[src/rtl/muldiv_unit_if.sv]
// Request/response bundle between the core's operand muxes and the multiply/divide unit.
// Latency: none; this is wiring only.
// Backpressure: the core holds off new requests while busy is high.
interface muldiv_unit_if #(
    parameter int XLEN = 32
);
    logic            start;
    logic [2:0]      op;
    logic [XLEN-1:0] a;
    logic [XLEN-1:0] b;
    logic            busy;
    logic            done;
    logic [XLEN-1:0] result;

    modport master (
        output start, op, a, b,
        input  busy, done, result
    );

    modport slave (
        input  start, op, a, b,
        output busy, done, result
    );
endinterface

[src/rtl/muldiv_unit.sv]
// Iterative RV32M multiply/divide: shift-add multiply and restoring divide, one bit per cycle.
// Latency: XLEN+1 edges from acceptance to the done pulse, for every op and special case.
// Backpressure: start is ignored while busy; the result holds until the next accepted start finishes.
module muldiv_unit #(
    parameter int XLEN = 32
) (
    input  logic         clk,
    input  logic         rst,
    muldiv_unit_if.slave bus
);
    localparam int CW = $clog2(XLEN + 1);

    typedef enum logic [1:0] {S_IDLE, S_BUSY, S_DONE} state_t;

    state_t            state_q;
    logic              busy_q, done_q;
    logic [XLEN-1:0]   result_q;
    logic [XLEN-1:0]   a_q;        // raw operand A, returned by REM/REMU on divide-by-zero
    logic [XLEN-1:0]   bmag_q;     // multiplicand / divisor magnitude
    logic [2*XLEN-1:0] acc_q;      // {partial product | remainder, multiplier | quotient}
    logic [2:0]        op_q;
    logic              neg_q, div0_q, ovf_q;
    logic [CW-1:0]     cnt_q;

    // Operand signedness and magnitudes, evaluated on the incoming request.
    logic            a_sgn, b_sgn, a_neg, b_neg, is_rem_in, neg_d, div0_d, ovf_d;
    logic [XLEN-1:0] a_mag, b_mag;

    always_comb begin
        a_sgn     = bus.op[2] ? ~bus.op[0] : (bus.op[1:0] != 2'b11);
        b_sgn     = bus.op[2] ? ~bus.op[0] : ~bus.op[1];
        a_neg     = a_sgn & bus.a[XLEN-1];
        b_neg     = b_sgn & bus.b[XLEN-1];
        a_mag     = a_neg ? -bus.a : bus.a;
        b_mag     = b_neg ? -bus.b : bus.b;
        is_rem_in = bus.op[2] & bus.op[1];
        neg_d     = is_rem_in ? a_neg : (a_neg ^ b_neg);
        div0_d    = bus.op[2] & (bus.b == '0);
        ovf_d     = (bus.op == 3'd4 || bus.op == 3'd6) &&
                    (bus.a == {1'b1, {(XLEN-1){1'b0}}}) && (bus.b == '1);
    end

    // One iteration step of either algorithm on the shared accumulator.
    logic [XLEN:0]     mul_sum, div_shift, div_diff;
    logic [2*XLEN-1:0] step_d;

    always_comb begin
        mul_sum   = {1'b0, acc_q[2*XLEN-1:XLEN]} + {1'b0, (acc_q[0] ? bmag_q : {XLEN{1'b0}})};
        div_shift = {acc_q[2*XLEN-1:XLEN], acc_q[XLEN-1]};
        div_diff  = div_shift - {1'b0, bmag_q};
        if (!op_q[2])
            step_d = {mul_sum, acc_q[XLEN-1:1]};
        else if (!div_diff[XLEN])
            step_d = {div_diff[XLEN-1:0], acc_q[XLEN-2:0], 1'b1};
        else
            step_d = {div_shift[XLEN-1:0], acc_q[XLEN-2:0], 1'b0};
    end

    // Sign fix-up and special-case selection of the finished accumulator.
    logic [2*XLEN-1:0] prod_s;
    logic [XLEN-1:0]   quot, rem, fin_res;

    always_comb begin
        prod_s = neg_q ? -acc_q : acc_q;
        quot   = acc_q[XLEN-1:0];
        rem    = acc_q[2*XLEN-1:XLEN];
        if (!op_q[2])
            fin_res = (op_q[1:0] == 2'b00) ? prod_s[XLEN-1:0] : prod_s[2*XLEN-1:XLEN];
        else if (div0_q)
            fin_res = op_q[1] ? a_q : '1;
        else if (ovf_q)
            fin_res = op_q[1] ? '0 : {1'b1, {(XLEN-1){1'b0}}};
        else if (op_q[1])
            fin_res = neg_q ? -rem : rem;
        else
            fin_res = neg_q ? -quot : quot;
    end

    // Control FSM with registered busy/done/result.
    always_ff @(posedge clk) begin
        if (rst) begin
            state_q  <= S_IDLE;
            busy_q   <= 1'b0;
            done_q   <= 1'b0;
            result_q <= '0;
            a_q      <= '0;
            bmag_q   <= '0;
            acc_q    <= '0;
            op_q     <= '0;
            neg_q    <= 1'b0;
            div0_q   <= 1'b0;
            ovf_q    <= 1'b0;
            cnt_q    <= '0;
        end else begin
            case (state_q)
                S_IDLE, S_DONE: begin
                    done_q <= 1'b0;
                    if (bus.start) begin
                        state_q <= S_BUSY;
                        busy_q  <= 1'b1;
                        a_q     <= bus.a;
                        bmag_q  <= b_mag;
                        acc_q   <= {{XLEN{1'b0}}, a_mag};
                        op_q    <= bus.op;
                        neg_q   <= neg_d;
                        div0_q  <= div0_d;
                        ovf_q   <= ovf_d;
                        cnt_q   <= '0;
                    end else begin
                        state_q <= S_IDLE;
                    end
                end
                S_BUSY: begin
                    if (cnt_q == CW'(XLEN)) begin
                        state_q  <= S_DONE;
                        busy_q   <= 1'b0;
                        done_q   <= 1'b1;
                        result_q <= fin_res;
                    end else begin
                        acc_q <= step_d;
                        cnt_q <= cnt_q + 1'b1;
                    end
                end
                default: begin
                    state_q <= S_IDLE;
                    busy_q  <= 1'b0;
                    done_q  <= 1'b0;
                end
            endcase
        end
    end

    assign bus.busy   = busy_q;
    assign bus.done   = done_q;
    assign bus.result = result_q;
endmodule

[src/flat_wrapper.sv]
// flat-port wrapper written by rule: the top's interface ports become plain ports
module muldiv_unit_flat 
#(
    parameter int XLEN = 32
)
  (clk, rst, bus_start, bus_op, bus_a, bus_b, bus_busy, bus_done, bus_result);
  muldiv_unit_if #(.XLEN(XLEN)) bus_i ();
  input  logic clk;
  input  logic rst;
  input wire logic [$bits(bus_i.start)-1:0] bus_start;
  input wire logic [$bits(bus_i.op)-1:0] bus_op;
  input wire logic [$bits(bus_i.a)-1:0] bus_a;
  input wire logic [$bits(bus_i.b)-1:0] bus_b;
  output wire logic [$bits(bus_i.busy)-1:0] bus_busy;
  output wire logic [$bits(bus_i.done)-1:0] bus_done;
  output wire logic [$bits(bus_i.result)-1:0] bus_result;
  assign bus_i.start = bus_start;
  assign bus_i.op = bus_op;
  assign bus_i.a = bus_a;
  assign bus_i.b = bus_b;
  assign bus_busy = bus_i.busy;
  assign bus_done = bus_i.done;
  assign bus_result = bus_i.result;
  muldiv_unit #(.XLEN(XLEN)) u_core (.clk(clk), .rst(rst), .bus(bus_i));
endmodule
[config.mk]
export PLATFORM = asap7
export DESIGN_NAME = muldiv_unit_flat
export DESIGN_NICKNAME = d
export VERILOG_FILES = /design/src/rtl/muldiv_unit_if.sv /design/src/rtl/muldiv_unit.sv /design/src/flat_wrapper.sv
export SDC_FILE = /design/constraint.sdc
export NUM_CORES = 1
export LEC_CHECK = 0
export ABC_AREA = 1
export BUFFER_PORTS_ARGS = -buffer_cell BUFx2_ASAP7_75t_R
export CAP_MARGIN = 10
export CELL_PAD_IN_SITES_DETAIL_PLACEMENT = 0
export CELL_PAD_IN_SITES_GLOBAL_PLACEMENT = 1
export CORE_ASPECT_RATIO = 1.75
export CORE_MARGIN = 1.5
export CORE_UTILIZATION = 44
export CORNER = WC
export CTS_CLUSTER_SIZE = 40
export DETAILED_ROUTE_END_ITERATION = 10
export HOLD_SLACK_MARGIN = 6.0
export PLACE_DENSITY_LB_ADDON = 0.25
export SETUP_SLACK_MARGIN = 30.0
export SLEW_MARGIN = 10
export SYNTH_ARGS = -nofsm -noshare
export SYNTH_HDL_FRONTEND = slang
export SYNTH_SLANG_ARGS = --single-unit
[constraint.sdc]
# times in ps, capacitances in fF
create_clock -name clk -period 555 [get_ports clk]
set_input_delay 27.75 -clock clk [delete_from_list [all_inputs] [get_ports clk]]
set_output_delay 27.75 -clock clk [all_outputs]
set_load 2 [all_outputs]
Word level (Yosys, flattened, before mapping)

Cells that the tools add are included.

Register bits after elaboration: 176

Reduce and logical (&&, ||, !) cells: 13
Add/subtract/negate cells: 8
Bitwise gates (word level): 8
Multiplexer cells: 30
Equality and inequality tests: 11

Operator list:

| operator             | number |
|---|---|
| $mux 32              | 12 |
| $mux 64              | 5 |
| $neg 32->32          | 4 |
| $pmux 64 s2          | 1 |
| $eq 32x32->1 const B | 2 |
| $neg 64->64          | 1 |
| $add 32x32->33       | 1 |
| $sub 33x32->33       | 1 |
| $logic_not 32->1     | 1 |
| $mux 6               | 2 |
| $pmux 6 s2           | 1 |
| $add 6x1->6 const B  | 1 |
| $eq 3x3->1 const B   | 2 |
| $eq 6x6->1 const B   | 1 |
| $mux 1               | 6 |
| $ne 2x2->1 const B   | 3 |
| $reduce_and 2->1     | 3 |
| $and 1x1->1          | 4 |
| $logic_not 2->1      | 2 |
| $pmux 2 s2           | 1 |
| $reduce_or 2->1      | 2 |
| $not 1->1            | 3 |
| $reduce_and 3->1     | 1 |
| $eq 2x1->1 const B   | 1 |
| other kinds (8)      | 9 |

Longest topological paths before layout

Word-level depth: 6
Mapped depth: 18
Gate-level depth less buffers: 17

Worst setup path after synthesis

No wires, ideal clock.

Path kind: reg2reg
Start point: register u_core.acc_q[32]
End point: register u_core.acc_q[51]
Buffers on the path: 1
Data required time: 525.1 ps
Setup slack: -48.1 ps
Arrival: 573.3 ps
Setup time: 29.9 ps
Clock period less this slack: 603.1 ps
Cell stages (with the launch flop): 16
Cell sequence: DFFHQNx1 BUFx4f INVx1 NAND2x1 FAx1 INVx1 NOR2x1 AOI21x1 NOR3x1 INVx1 AOI21x1 AOI21x1 AND2x2 NOR2x1 OAI21x1 AOI21x1

Cells in the longest elaborated chain, start to end: 5
Elaborated cells between the ends (all ways): 6

Ends and longest elaborated chain:

| item                     | RTL line           | source |
|---|---|---|
| start: declaration       | muldiv_unit.sv:20  | `logic [2*XLEN-1:0] acc_q;` |
| start signal: assignment | muldiv_unit.sv:103 | `acc_q <= {{XLEN{1'b0}}, a_mag};` |
| start signal: assignment | muldiv_unit.sv:120 | `acc_q <= step_d;` |
| $sub 33x32->33           | muldiv_unit.sv:50  | `div_diff = div_shift - {1'b0, bmag_q};` |
| $mux 64                  | muldiv_unit.sv:53  | `else if (!div_diff[XLEN])` |
| $mux 64 *                | muldiv_unit.sv:51  | `if (!op_q[2])` |
| $mux 64 *                | muldiv_unit.sv:114 | `if (cnt_q == CW'(XLEN)) begin` |
| $pmux 64 s2 *            | muldiv_unit.sv:95  | `case (state_q)` |

Every way passes the cells marked *; elsewhere a longest branch is shown, timed or not. The select of a mux whose other input is x is not followed.
A chain may end at the register's enable or synchronous reset.

Worst setup path after layout

Start point: register u_core.acc_q[0]
End point: register u_core.acc_q[55]

Cells in the longest elaborated chain, start to end: 5

Ends and longest elaborated chain:

| item           | RTL line           | source |
|---|---|---|
| $mux 32        | muldiv_unit.sv:48  | `mul_sum = {1'b0, acc_q[2*XLEN-1:XLEN]} + {1'b0, (acc_q[0] ? bmag_q : {XLEN{1'b0}})};` |
| $add 32x32->33 | muldiv_unit.sv:48  |  |
| $mux 64        | muldiv_unit.sv:51  |  |
| $mux 64        | muldiv_unit.sv:114 |  |
| $pmux 64 s2    | muldiv_unit.sv:95  |  |

No other way between the ends. The select of a mux whose other input is x is not followed.

==> results.sh <==
export IMPL_ant_nets=0
export IMPL_vdd_drop_max_mv=2.34
export IMPL_drc=0
export IMPL_violations="setup timing"
export IMPL_rows=132
export IMPL_wl_m2_um=3010
export IMPL_synth_warnings=1
export IMPL_ys_dominant_reg_cell="DFFHQNx1"
export IMPL_drv_slew=0
export IMPL_synth_xor_area_share_pct=8.18
export IMPL_status="finished, violations left"
export IMPL_cp_end_kind="flip-flop"
export IMPL_reg2reg_slack_ps=-76
export IMPL_synth_cell_types=44
export IMPL_fmax_mhz=1580
export IMPL_rsz0062_at_grt="yes"
export IMPL_fin_setup_tns_ps=-3086
export IMPL_final_hold_viol_count=0
export IMPL_grt_pass1_wl_um=16200
export IMPL_initial_utilization_pct=44.4
export IMPL_drt_pre_antenna_iters=4
export IMPL_dp_hpwl_um=9260
export IMPL_cts_tree="done"
export IMPL_grt_pass1_vias=28500
export IMPL_path_class="reg -> reg"
export IMPL_yosys_area_share_simple_pct=29.5
export IMPL_num_antenna_cells=0
export IMPL_synth_comb_area_leader="compound AO/OA/AOI/OAI gates"
export IMPL_p_per_area_nw_per_um2=3330
export IMPL_drive_gt1_share_pct=40.8
export IMPL_layout_setup_ws_ps=-76.2
export IMPL_avgSynthCellArea_um2=0.107
export IMPL_clockBufferDepth=2
export IMPL_rr_startpoint="u_core.acc_q[0]"
export IMPL_synth_area_leader_cell="DFFHQNx1"
export IMPL_grt_use_total_pct=14.5
export IMPL_setup_viol=65
export IMPL_start_kind="flip-flop"
export IMPL_slew_headroom_pct=28.1
export IMPL_fin_crit_sh_pct=114
export IMPL_clk_pin_slew_ps=24
export IMPL_wire_per_inst_um=2.74
export IMPL_synth_nets=3096
export IMPL_worst_pin_slew_ps=230
export IMPL_syn_cell_area_um2=324
export IMPL_cts_htree_levels=4
export IMPL_pre_cts_slack_ps=-79.1
export IMPL_synth_common_cells="367 x INVx1, 361 x NAND2x1, 343 x AOI21x1"
export IMPL_min_from="bus_a[5]"
export IMPL_vias=29700
export IMPL_fp_dieH_um=38.9
export IMPL_port_buffers=103
export IMPL_ys_ff_latch=176
export IMPL_grt_ovfl_total=0
export IMPL_yosysSeqAreaShare_pct=15.8
export IMPL_dr_wl_m4_um=645
export IMPL_syn_inst=3024
export IMPL_drv_cap=0
export IMPL_cp_slowest_cell="DFFHQNx2"
export IMPL_synth_compound_area_share_pct=36.1
export IMPL_die_area_um2=914
export IMPL_cts_buffers=17
export IMPL_min_path_cells=5
export IMPL_synthArstFlopShare_pct=0
export IMPL_cpLargestDelayFamily="compound AO/OA/AOI/OAI gates"
export IMPL_cp_max_fo=8
export IMPL_area_delta_synth_final_pct=26.2
export IMPL_multiInputGateArea_um2=245
export IMPL_io_pins=104
export IMPL_wl_m3_um=6520
export IMPL_crit_chain="BUFx12f -> INVx11 -> NAND2x2 -> FAx1 -> INVx1 -> NOR2x1 -> AOI21x1 -> BUFx3 -> OA21x2 -> NOR2x1 -> INVx1 -> AO21x1 -> AOI21x1 -> OAI21x1 -> AOI21x1"
export IMPL_cp_required_ps=642
export IMPL_max_stage_delay_ps=126
export IMPL_insertion_delay_ps=124
export IMPL_drt_vias_per_instance=7.29
export IMPL_fillCellCount=4166
export IMPL_die_w_um=23.5
export IMPL_worstHoldEndpoint="u_core.a_q[5]"
export IMPL_synth_area_leaders="DFFHQNx1 16%, AOI21x1 12%, OAI21x1 10%, NAND2x1 9.8%, AO21x1 7.7%"
export IMPL_cts_sinks=176
export IMPL_gp_congestion=0.662
export IMPL_hp_class="in -> reg"
export IMPL_grt_max_degree=50
export IMPL_r2r_end="u_core.acc_q[55]"
export IMPL_synth_fa_ha_area_share_pct=0.167
export IMPL_synth_most_common_cell="INVx1"
export IMPL_period_needed_ps=631
export IMPL_seq_area_um2=51.4
export IMPL_leakagePower_nw=5790
export IMPL_routed_wl_um=11200
export IMPL_cts_root_buf="BUFx8"
export IMPL_crit_buf_inv=5
export IMPL_drtIter0Drc=375
export IMPL_coreArea_um2=729
export IMPL_synth_top_cell_area_share_pct=15.8
export IMPL_r2r_cells=15
export IMPL_crit_top_cell="AOI21x1"
export IMPL_layout_nets=3873
export IMPL_cp_arrival_ps=718
export IMPL_finalClockSkew_ps=12.2
-- kinds of logic after synthesis --
kind of cell / count (synthesis)
and+or+nand+nor: 1031
DFF: 176
AOI/OAI and AO/OA: 1076
xor gates and xnor gates: 165
adders and majority gates: 3
buffers and inverters: 573
-- worst reg2reg max path: cells and delay by family (launching register included) --
family / cells / stage delay (ps)
flops: 1 / 126
compound gates: 6 / 188
fa+ha+maj: 1 / 46
simple gates: 3 / 74
buf+inv: 5 / 160
-- what timing repair did --
| item | 4_1_cts | 5_1_grt |
|---|---|---|
| pin swaps | 133 | 90 |
| gates resized for setup | 142 | 19 |
| setup buffers | 43 | 12 |
| gates cloned | 4 | 0 |
| hold endpoints to repair | 111 | 0 |
| setup endpoints to repair | 65 | 65 |
| hold buffers | 212 | 0 |
-- state kept, by name, summed over array words and instances (netlist names) --
name and count:
u_core.bus.done 1, u_core.neg_q 1, u_core.bmag_q 32, u_core.ovf_q 1
u_core.state_q 2, u_core.bus.result 32, u_core.cnt_q 6, u_core.acc_q 64
u_core.div0_q 1, u_core.bus.busy 1, u_core.op_q 3, u_core.a_q 32
-- layer usage --
metal | global-route usage (%) | vias to the layer above | share of wire, %
M1 | - | 11400 | -
M2 | 22.8 | 16400 | 27
M3 | 35.9 | 1548 | 58
M4 | 1.95 | 387 | 5.8
M5 | 8.41 | 7 | 8.8
M6 | 0.00673 | 6 | 0
M7 | 0.156 | - | 0.13
-- report_power, final --
part | internal [mW] | switching [mW]
combinational | 0.308 | 0.359
clock | 0.196 | 0.149
sequential | 0.321 | 0.0202
total | 0.825 | 0.529
-- cell usage in the layout, fill, tap and decap left out, drive strengths merged, types with 129 or more instances in the layout --
cell type,n
NAND2,372
OAI21,287
NOR2,287
INV,397
AOI21,343
XOR2,129
DFFHQN,176
AND2,152
BUF,960
AO21,284
-- worst max path at each step --
stage	startpoint	end	slack, ps	cells past startpoint
CTS	u_core.acc_q[0]	u_core.acc_q[55]	-70	15
global route	u_core.bmag_q[0]	u_core.acc_q[55]	-96	18
global placement	u_core.acc_q[0]	u_core.acc_q[51]	-68	15
finish	u_core.acc_q[0]	u_core.acc_q[55]	-76	15
detailed placement	u_core.acc_q[0]	u_core.acc_q[51]	-79	15
floorplan	u_core.acc_q[0]	u_core.acc_q[51]	-32	15
-- through the flow --
stage	instances	area, um2	utilization [%]	power (mW)	hold slack (ps)
2_1_floorplan	3024	326	-	0.804	39.1
3_3_place_gp	3776	373	51.1	0.951	67.0
3_5_place_dp	3776	373	51.1	0.956	67.1
4_1_cts	4066	407	55.8	1.35	6.11
5_1_grt	4078	409	56.0	1.39	11.1
6_report	4078	409	56.0	1.36	14.9
-- cell type report --
type	instances	share of cell area (%)
Multi-Input combinational cell	2275	60.0
Timing Repair Buffer	938	18.9
Sequential cell	176	12.6
Inverter	393	4.46
Tap cell	264	1.88
Clock buffer	22	1.51
Clock inverter	10	0.585
No activity file was read; power rests on OpenSTA's default activity.
